## config.mk

```make
export PLATFORM = ihp-sg13g2
export DESIGN_NAME = delay_handshake_flat
export DESIGN_NICKNAME = d
export VERILOG_FILES = /design/src/rtl/delay_handshake_pkg.sv /design/src/rtl/delay_handshake_if.sv /design/src/rtl/delay_handshake_stage.sv /design/src/rtl/delay_handshake.sv /design/src/flat_wrapper.sv
export SDC_FILE = /design/constraint.sdc
export NUM_CORES = 1
export LEC_CHECK = 0
export BUFFER_PORTS_ARGS = -buffer_cell sg13g2_buf_4
export CORE_AREA = 24 24 87 90
export CTS_CLUSTER_SIZE = 4
export DETAILED_ROUTE_END_ITERATION = 12
export DIE_AREA = 0 0 111 114
export GPL_TIMING_DRIVEN = 0
export HOLD_SLACK_MARGIN = 0.06
export PLACE_DENSITY_LB_ADDON = 0.15
export SLEW_MARGIN = 30
export SYNTH_ARGS = -nofsm -noshare
export SYNTH_HDL_FRONTEND = slang
export SYNTH_SLANG_ARGS = --single-unit
export TNS_END_PERCENT = 10
```

## constraint.sdc

```tcl
create_clock -name clock -period 2.45 [get_ports clock]
set_clock_uncertainty 0.15 [all_clocks]
set_input_delay 0.1225 -clock clock [delete_from_list [all_inputs] [get_ports clock]]
set_output_delay 0.1225 -clock clock [all_outputs]
set_load 0.05 [all_outputs]
```

## src/rtl/delay_handshake_pkg.sv

```systemverilog
// Shared definitions for the elastic delay line.
package Delay_pkg;

    // Width of the occupancy counter: enough to hold 0..delay.
    function automatic int unsigned count_width(input int unsigned delay);
        return $clog2(delay + 1);
    endfunction

endpackage

```

## src/rtl/delay_handshake_if.sv

```systemverilog
// Producer/consumer handshake bundle for delay_handshake.
interface delay_handshake_if
    import Delay_pkg::*;
#(
    parameter int unsigned WIDTH = 4,
    parameter int unsigned DELAY = 2
);
    localparam int unsigned CountW = count_width(DELAY);

    logic              flush;
    logic              in_valid;
    logic              in_ready;
    logic [WIDTH-1:0]  in;
    logic              out_valid;
    logic              out_ready;
    logic [WIDTH-1:0]  out;
    logic [CountW-1:0] count;

    // Environment side: producer, consumer and flush control.
    modport master (
        output flush, in_valid, in, out_ready,
        input  in_ready, out_valid, out, count
    );

    // Delay line side.
    modport slave (
        input  flush, in_valid, in, out_ready,
        output in_ready, out_valid, out, count
    );
endinterface

```

## src/rtl/delay_handshake_stage.sv

```systemverilog
// One slot of the elastic delay line: registered valid bit and payload.
module delay_handshake_stage #(
    parameter int unsigned WIDTH = 4
) (
    input  logic             clock,
    input  logic             reset,
    input  logic             flush,
    input  logic             move_in,   // upstream item enters this cycle
    input  logic [WIDTH-1:0] data_in,
    input  logic             move_out,  // downstream can take this slot's item
    output logic             valid,
    output logic [WIDTH-1:0] data,
    output logic             ready_up
);
    typedef struct packed {
        logic             valid;
        logic [WIDTH-1:0] data;
    } stage_t;

    stage_t stage_q, stage_d;

    // Slot can accept when empty or when its current item is leaving.
    always_comb begin
        ready_up = ~stage_q.valid | move_out;
    end

    // Next slot contents: refill or empty when moving, otherwise hold; flush drops valid only.
    always_comb begin
        stage_d = stage_q;
        if (flush) begin
            stage_d.valid = 1'b0;
        end else if (ready_up) begin
            stage_d.valid = move_in;
            if (move_in) begin
                stage_d.data = data_in;
            end
        end
    end

    // Slot register; reset clears payload as well so out reads 0 afterwards.
    always_ff @(posedge clock or negedge reset) begin
        if (!reset) begin
            stage_q <= '0;
        end else begin
            stage_q <= stage_d;
        end
    end

    assign valid = stage_q.valid;
    assign data  = stage_q.data;
endmodule

```

## src/rtl/delay_handshake.sv

```systemverilog
// Elastic DELAY-stage pipeline delay with valid/ready on both ends.
module delay_handshake
    import Delay_pkg::*;
#(
    parameter int unsigned WIDTH = 4,
    parameter int unsigned DELAY = 2
) (
    input  logic              clock,
    input  logic              reset,
    delay_handshake_if.slave  bus
);
    localparam int unsigned CountW = count_width(DELAY);

    logic             valid    [DELAY];
    logic [WIDTH-1:0] data     [DELAY];
    logic             ready_up [DELAY];
    logic             move_in  [DELAY];
    logic [WIDTH-1:0] data_in  [DELAY];
    logic             move_out [DELAY];

    logic              in_xfer;
    logic              out_xfer;
    logic [CountW-1:0] count_q, count_d;

    // Ready chain runs combinationally from out_ready back to in_ready.
    always_comb begin
        for (int i = 0; i < DELAY; i++) begin
            if (i == DELAY - 1) begin
                move_out[i] = bus.out_ready;
            end else begin
                move_out[i] = ready_up[i + 1];
            end
            if (i == 0) begin
                move_in[i] = in_xfer;
                data_in[i] = bus.in;
            end else begin
                move_in[i] = valid[i - 1];
                data_in[i] = data[i - 1];
            end
        end
    end

    for (genvar g = 0; g < DELAY; g++) begin : g_stage
        delay_handshake_stage #(
            .WIDTH (WIDTH)
        ) u_stage (
            .clock    (clock),
            .reset    (reset),
            .flush    (bus.flush),
            .move_in  (move_in[g]),
            .data_in  (data_in[g]),
            .move_out (move_out[g]),
            .valid    (valid[g]),
            .data     (data[g]),
            .ready_up (ready_up[g])
        );
    end

    // Handshake outputs; flush and reset block every transfer.
    always_comb begin
        bus.in_ready  = ready_up[0] & ~bus.flush & reset;
        bus.out_valid = valid[DELAY-1] & ~bus.flush;
        bus.out       = data[DELAY-1];
        in_xfer       = bus.in_valid & bus.in_ready;
        out_xfer      = bus.out_valid & bus.out_ready;
    end

    // Occupancy bookkeeping.
    always_comb begin
        count_d = count_q;
        if (bus.flush) begin
            count_d = '0;
        end else if (in_xfer && !out_xfer) begin
            count_d = count_q + 1'b1;
        end else if (!in_xfer && out_xfer) begin
            count_d = count_q - 1'b1;
        end
    end

    // Occupancy register.
    always_ff @(posedge clock or negedge reset) begin
        if (!reset) begin
            count_q <= '0;
        end else begin
            count_q <= count_d;
        end
    end

    assign bus.count = count_q;
endmodule

```

## src/flat_wrapper.sv

```systemverilog
// flat-port wrapper written by rule: the top's interface ports become plain ports
module delay_handshake_flat import Delay_pkg::*;
#(
    parameter int unsigned WIDTH = 4,
    parameter int unsigned DELAY = 2
)
  (clock, reset, bus_flush, bus_in_valid, bus_in, bus_out_ready, bus_in_ready, bus_out_valid, bus_out, bus_count);
  delay_handshake_if #(.WIDTH(WIDTH), .DELAY(DELAY)) bus_i ();
  input  logic clock;
  input  logic reset;
  input wire logic [$bits(bus_i.flush)-1:0] bus_flush;
  input wire logic [$bits(bus_i.in_valid)-1:0] bus_in_valid;
  input wire logic [$bits(bus_i.in)-1:0] bus_in;
  input wire logic [$bits(bus_i.out_ready)-1:0] bus_out_ready;
  output wire logic [$bits(bus_i.in_ready)-1:0] bus_in_ready;
  output wire logic [$bits(bus_i.out_valid)-1:0] bus_out_valid;
  output wire logic [$bits(bus_i.out)-1:0] bus_out;
  output wire logic [$bits(bus_i.count)-1:0] bus_count;
  assign bus_i.flush = bus_flush;
  assign bus_i.in_valid = bus_in_valid;
  assign bus_i.in = bus_in;
  assign bus_i.out_ready = bus_out_ready;
  assign bus_in_ready = bus_i.in_ready;
  assign bus_out_valid = bus_i.out_valid;
  assign bus_out = bus_i.out;
  assign bus_count = bus_i.count;
  delay_handshake #(.WIDTH(WIDTH), .DELAY(DELAY)) u_core (.clock(clock), .reset(reset), .bus(bus_i));
endmodule
```

After elaboration in Yosys (flattened, before gate mapping) --
Cells that the tools add are included.
Word-level totals: flip-flop bits (word level) 12, bits in read-only memories 0, word-level logic and storage cells 35, memory bits (writable) 0, bits in latches 0, memories kept 0
Cells by class: $lt $le $gt $ge 0, muxes and demuxes 9, divide/modulo/power cells 0, $mul 0, equal/unequal tests 0, reductions and logical operators 9, bitwise operators 10, shift operators 0, add/subtract/negate cells 2
Operator list (number):
- $mux W5 | 2
- $mux W4 | 2
- $mux W2 | 3
- $reduce_and A3 Y1 | 2
- $and A1 B1 Y1 | 5
- $reduce_bool A2 Y1 | 2
- $not A1 Y1 | 3
- $reduce_bool A3 Y1 | 1
- $add A2 B1 Y2 const B | 1
- $logic_and A1 B1 Y1 | 2
- $logic_not A1 Y1 | 2
- $mux W1 | 2
- $or A1 B1 Y1 | 2
- $sub A2 B1 Y2 const B | 1

Logic depth before layout (Yosys ltp) --
Gate-level depths: netlist of the first run.
depth in word-level cells 11, mapped depth 4

Hierarchy --
Synthesis of the first run repeated with hierarchy kept, for this count alone.
Second synthesis, totals: cells, all modules 46, area, all modules 1012.4 sq um
By module, submodules not included:
- delay_handshake_stage | cells each 15, sequential area each 244.9 sq um, times used 2, area each 379.2 sq um
- delay_handshake | cells each 16, sequential area each 98.0 sq um, times used 1, area each 254.0 sq um

Least setup slack after synthesis of the first run --
OpenSTA, ideal clock, no wires.
kind reg-to-reg, from register u_core.count_q[0], in the netlist u_core.bus.count[0], to register u_core.count_q[1], in the netlist u_core.bus.count[1], cell stages (with the launch flop) 4, required time 2.178 ns, period minus slack after synthesis 0.960 ns, buffers on the path 0, setup slack 1.490 ns, setup time 0.122 ns, data arrival time 0.688 ns, cells stage by stage dfrbpq_1 > nand2_1 > o21ai_1 > mux2_1
Between the ends: cells in the longest elaborated chain, start to end 4, elaborated cells on any way between the ends 5, classes of those cells add/sub (2); mux (3)
RTL lines:
- start: declaration | RTL line delay_handshake.sv:23 | logic [CountW-1:0] count_q, count_d;
- start signal: assignment | RTL line delay_handshake.sv:85 | count_q <= count_d;
- $sub A2 B1 Y2 | RTL line delay_handshake.sv:76 | count_d = count_q - 1'b1;
- $mux W2 | RTL line delay_handshake.sv:75 | end else if (!in_xfer && out_xfer) begin
- $mux W2 * | RTL line delay_handshake.sv:73 | end else if (in_xfer && !out_xfer) begin
- $mux W2 * | RTL line delay_handshake.sv:71 | if (bus.flush) begin
Mark *: on every way between the ends. The rest lies on a longest branch, timed or not. The select of a mux whose other input is x is not followed. A chain may end at the register's enable or synchronous reset.

Worst setup path in the final report of the first run --
from input bus_flush, to register u_core.g_stage[0].u_stage.stage_q, in the netlist u_core.g_stage[0].u_stage.data[3]
Between the ends: cells in the longest elaborated chain, start to end 5
RTL lines:
- start: declaration | RTL line flat_wrapper.sv:11 | input wire logic [$bits(bus_i.flush)-1:0] bus_flush;
- $not A1 Y1 (no line) *
- $and A1 B1 Y1 (2 in series) | RTL line delay_handshake.sv:61 | bus.in_ready = ready_up[0] & ~bus.flush & reset;
- $and A1 B1 Y1 | RTL line delay_handshake.sv:64 | in_xfer = bus.in_valid & bus.in_ready;
- $reduce_and A3 Y1 (no line) *
- end signal: assignment | RTL line delay_handshake_stage.sv:45 | stage_q <= stage_d;
- end: declaration | RTL line delay_handshake_stage.sv:20 | stage_t stage_q, stage_d;
Mark *: on every way between the ends. The rest lies on a longest branch, timed or not.

==> out/metrics.cfg, run 1 <==
[clock_network]
clock_path_buffers = 2
clock_latency_ns = 0.17
hold_buffers = 6
post-cts-setup-buffers = 0
htreeDepth = 1
ctsResizeCount = 0
cts_tree = built
numCtsBuffers = 3
cts_root_buf = buf_2
clkTransAtPathRegs_ns = 0.06
clkSinkCount = 12

[layout]
drive_gt1_share_pct = 32.00
instances_no_fill = 75
area_delta_synth_final_pct = 37.07
utilization_pct = 36.16
nNetsFinal = 86
antenna_cells = 0
fillCellCount = 242

[sta]
fmax_mhz = 786.0
fin_crit_sh_pct = 51.93
drv_fanout = 0
slew-limit-headroom_pct = 91.53
rsz0062_at_grt = no
finalSetupViolCount = 0
hold_viol = 0
maxSlewViolCount = 0
fin_setup_tns_ns = 0
period_minus_slack_ns = 1.272
worst_pin_slew_ns = 0.2125

[setup_path]
crit_end = u_core.g_stage[0].u_stage.data[3]
r2r_end = u_core.bus.count[0]
crit_start = bus_flush
rr_worst_depth = 4
crit_required_ns = 2.36
r2r_start = u_core.g_stage[1].u_stage.valid
critPathCaptureType = register
cp.arrival_ns = 1.18
critPathLaunchType = primary input
crit_path_max_fanout = 8
r2r_slack_ns = 1.35
crit_type = primary input to register

[die]
rows = 16
die_w_um = 111
pin_count = 17
die_h_um = 114
n_tap_cell = 0
start_util_pct = 26.38
die_area_sq_mm = 0.01265
core-area_sq_mm = 0.003803

[power]
internal_power_mw = 0.4048
pwr-share-comb_pct = 25.8
p_clk_share_pct = 12.0
p_sw_share_pct = 22.59
p_leak_nw = 161.0
ir_drop_mv = 0.7595
p_per_area_mw_per_mm2 = 380.4
seq_power_share_pct = 62.2
switchingPower_mw = 0.1182
p_total_mw = 0.5231

[synthesis]
synthesis.nets = 57
ys_seq_elements = 12
synth_area_sq_mm = 0.001003
ys_types = 16
syn_avg_cell_area_sq_um = 20.90
syn_inst = 48
ys_warn_count = 1
yosysSeqAreaShare_pct = 58.59

[global_routing]
grt_first_pass_wirelength_um = 2944
grt_overflow = 0
antenna_found_initial = 0
grt_max_degree = 9
grt_usage_pct = 2.293
grt_pass1_vias = 441

[place]
gp_congestion = 0.4759
dpl.hpwl_um = 1460
port_buffers = 16
place_inst = 66

[job]
cap_violations = 0

[routing]
ant_nets = 0
drt_pass1_iterations = 4
drc = 0
drt_iter0_markers = 13
viasPerCell = 5.000
vias = 375
routed_wl_um = 1845
avgRoutedWirePerCell_um = 24.60

[min_path]
hold_path_class = primary input to register

[outcome]
status = complete, no violations

## critical path, cell delays in order
cell and delay, ns:
dlygate4sd3_1 0.36, buf_4 0.10, nand3b_1 0.17, a21oi_2 0.21, mux2_2 0.22
## worst min path at each step
stage / to / cells after the start / start
3_5_place_dp: u_core.g_stage[1].u_stage.valid / 2 / bus_flush
4_1_cts: u_core.g_stage[0].u_stage.valid / 3 / bus_out_ready
6_report: u_core.g_stage[0].u_stage.valid / 3 / bus_out_ready
2_1_floorplan: u_core.g_stage[1].u_stage.valid / 1 / bus_flush
3_3_place_gp: u_core.g_stage[1].u_stage.valid / 2 / bus_flush
5_1_grt: u_core.g_stage[0].u_stage.valid / 3 / bus_out_ready
## per-stage QoR
stage / area, sq um / worst slack (ns) / hold WS (ns)
finish: 1375 / 1.178 / 0.08577
floorplan: 1003 / 1.490 / 0.02522
global placement: 1236 / 1.287 / 0.1318
CTS: 1375 / 1.172 / 0.07675
global route: 1375 / 1.110 / 0.07380
detailed placement: 1250 / 1.154 / 0.1352
## layer usage
layer / wire length, um / up-vias / share of wire, % / GRT usage [%]
Metal3: 836 / 0 / 45 / 3.808
Metal5: 0 / - / 0 / 0
Metal2: 1009 / 152 / 55 / 5.592
Metal1: - / 223 / - / -
Metal4: 0 / 0 / 0 / 0
## layout by cell type (no fill, tap or decap)
cell type	n
nor2_1	3
o21ai_1	2
mux2_2	4
buf_1	6
dlygate4sd3_1	6
a21oi_2	1
a21oi_1	2
buf_2	3
nand4_1	1
nand3b_1	1
nand2b_1	2
nor2b_1	3
inv_1	2
mux2_1	5
xnor2_1	2
dfrbpq_1	12
nand2_1	3
buf_4	16
a21o_1	1
## final cells by class
type,instances,area (sq um),share of cell area [%]
buffer,4,29.03,2.111
timing repair buffer,24,344.7,25.07
multi-input combinational,30,375.6,27.31
sequential,12,587.9,42.74
inverter,2,10.89,0.7916
clock buffer,3,27.22,1.979
## cell families after synthesis
logic type / synth area share [%]
xor+xnor: 2.893
simple gates: 11.21
flops: 58.59
compound gates: 6.329
buf+inv: 3.978
mux: 17.00
## state kept, by name, indices dropped and copies added (netlist names)
register and cells:
u_core.g_stage.u_stage.data 8, u_core.bus.count 2, u_core.g_stage.u_stage.valid 2
## cells in the mapped netlist (all sizes together)
cell | count | area [sq um]
a21o | 1 | 12.70
xnor2 | 2 | 29.03
dfrbpq | 12 | 587.9
nand2 | 3 | 21.77
buf | 4 | 29.03
nand2b | 2 | 18.14
inv | 2 | 10.89
o21ai | 2 | 18.14
a21oi | 3 | 32.66
nand4 | 1 | 10.89
nor2b | 3 | 27.22
nand3b | 1 | 12.70
nor2 | 3 | 21.77
mux2 | 9 | 170.6
## power groups by stage
stage                     clock network [mW]  registers [mW]  logic (mW)
after floorplan                            0           0.330      0.0808
after CTS                             0.0677           0.326       0.138
after global placement                     0           0.330       0.131
final                                 0.0629           0.325       0.135
after global routing                  0.0765           0.329       0.145
after detailed placement                   0           0.331       0.132
No activity file was read; power rests on OpenSTA's default activity.
==> run 2, diff against run 1 <==
clock period = 1.2 ns   (was 2.45 ns; I/O delays follow)
==> out/metrics.cfg, run 2 (synthesized netlist as in run 1, its figures left out) <==
[outcome]
status = complete, no violations

[routing]
avgRoutedWirePerCell_um = 25.08
drc = 0
drt_iter0_markers = 13
routed_wl_um = 1906
viasPerCell = 5.132
vias = 390
drt_pass1_iterations = 3
ant_nets = 0

[clock_network]
numCtsBuffers = 3
clkSinkCount = 12
cts_tree = built
cts_root_buf = buf_2
post-cts-setup-buffers = 0
clock_path_buffers = 2
clock_latency_ns = 0.17
clkTransAtPathRegs_ns = 0.07
htreeDepth = 1

[global_routing]
grt_usage_pct = 2.366
grt_max_degree = 9
grt_pass1_vias = 448
grt_overflow = 0
grt_first_pass_wirelength_um = 3052
antenna_found_initial = 0

[place]
dpl.hpwl_um = 1460
placedInstanceArea_sq_mm = 0.001250
port_buffers = 16
place_inst = 66
gp_congestion = 0.4759

[die]
die_h_um = 114
pin_count = 17
start_util_pct = 26.38
rows = 16
die_area_sq_mm = 0.01265
core-area_sq_mm = 0.003803
die_w_um = 111
n_tap_cell = 0

[min_path]
hold_path_class = primary input to register

[sta]
fin_crit_sh_pct = 96.78
worst_pin_slew_ns = 0.2167
whs_ns = 0.08742
drv_fanout = 0
rsz0062_at_grt = no
period_minus_slack_ns = 1.161
slew-limit-headroom_pct = 91.36
maxSlewViolCount = 0
finalSetupViolCount = 0
fmax_mhz = 861.1
hold_viol = 0

[setup_path]
crit_path_max_fanout = 5
crit_type = primary input to register
critPathLaunchType = primary input
r2r_slack_ns = 0.09
cp.arrival_ns = 1.07
crit_required_ns = 1.11
critPathCaptureType = register

[power]
p_per_area_mw_per_mm2 = 761.9
ir_drop_mv = 1.729
p_leak_nw = 159.2

[job]
cap_violations = 0

[layout]
antenna_cells = 0
largest_register_ffs = 8
area_delta_synth_final_pct = 40.14
layout_common_cells = buf_4, dfrbpq_1, dlygate4sd3_1
drive_gt1_share_pct = 35.53
nNetsFinal = 87
final_cell_area_sq_mm = 0.001406
instances_no_fill = 76
utilization_pct = 36.98
final_common_cell = buf_4

run 2: layout make-up:
| type | count | area (sq um) |
|---|---|---|
| multi-input cells | 30 | 390.1 |
| plain buffers | 4 | 29.03 |
| fillers | 241 | 2397 |
| flip-flops and latches | 12 | 587.9 |
| inverters | 2 | 10.89 |
| repair buffers | 25 | 361.1 |
| clock buffers | 3 | 27.22 |
run 2: worst paths after layout:
kind,from,endpoint,cells past startpoint
max,bus_out_ready,u_core.g_stage[1].u_stage.valid,5
min,bus_in_valid,u_core.g_stage[0].u_stage.valid,4
max reg2reg,u_core.g_stage[1].u_stage.valid,u_core.bus.count[0],4
min reg2reg,u_core.g_stage[1].u_stage.data[1],u_core.g_stage[1].u_stage.data[1],1
max in group asynchronous,reset,u_core.g_stage[0].u_stage.data[3],3
min in group asynchronous,reset,u_core.bus.count[0],2
run 2: timing repair:
action,4_1_cts,5_1_grt
endpoints found under the hold margin,8,0
endpoints found under the setup margin,0,5
hold buffers,7,0
resized for setup,0,3
run 2: power breakdown:
group	switching, mW	internal (mW)	total (mW)
Clock	0.0774	0.0500	0.128
Combinational	0.139	0.140	0.279
Sequential	0.0259	0.639	0.664
Total	0.242	0.829	1.07
run 2: stage by stage:
stage	setup TNS [ns]	total power [mW]	setup slack [ns]
floorplan	0	0.8385	0.2401
global placement	0	0.9423	0.09984
detailed placement	-0.1267	0.9454	-0.03361
CTS	0	1.087	0.05327
global route	0	1.127	0.009885
finish	0	1.071	0.03867
run 2: per-layer routing:
metal,vias to the layer above,wire length [um],global-route usage [%]
Metal5,-,0,0
Metal4,0,5,0
Metal3,2,859,3.865
Metal2,163,1042,5.862
Metal1,225,-,-
run 2: critical path, stage by stage:
cell	delay, ns
dlygate4sd3_1	0.36
buf_4	0.09
nand2b_2	0.12
a21oi_2	0.07
dlygate4sd3_1	0.37
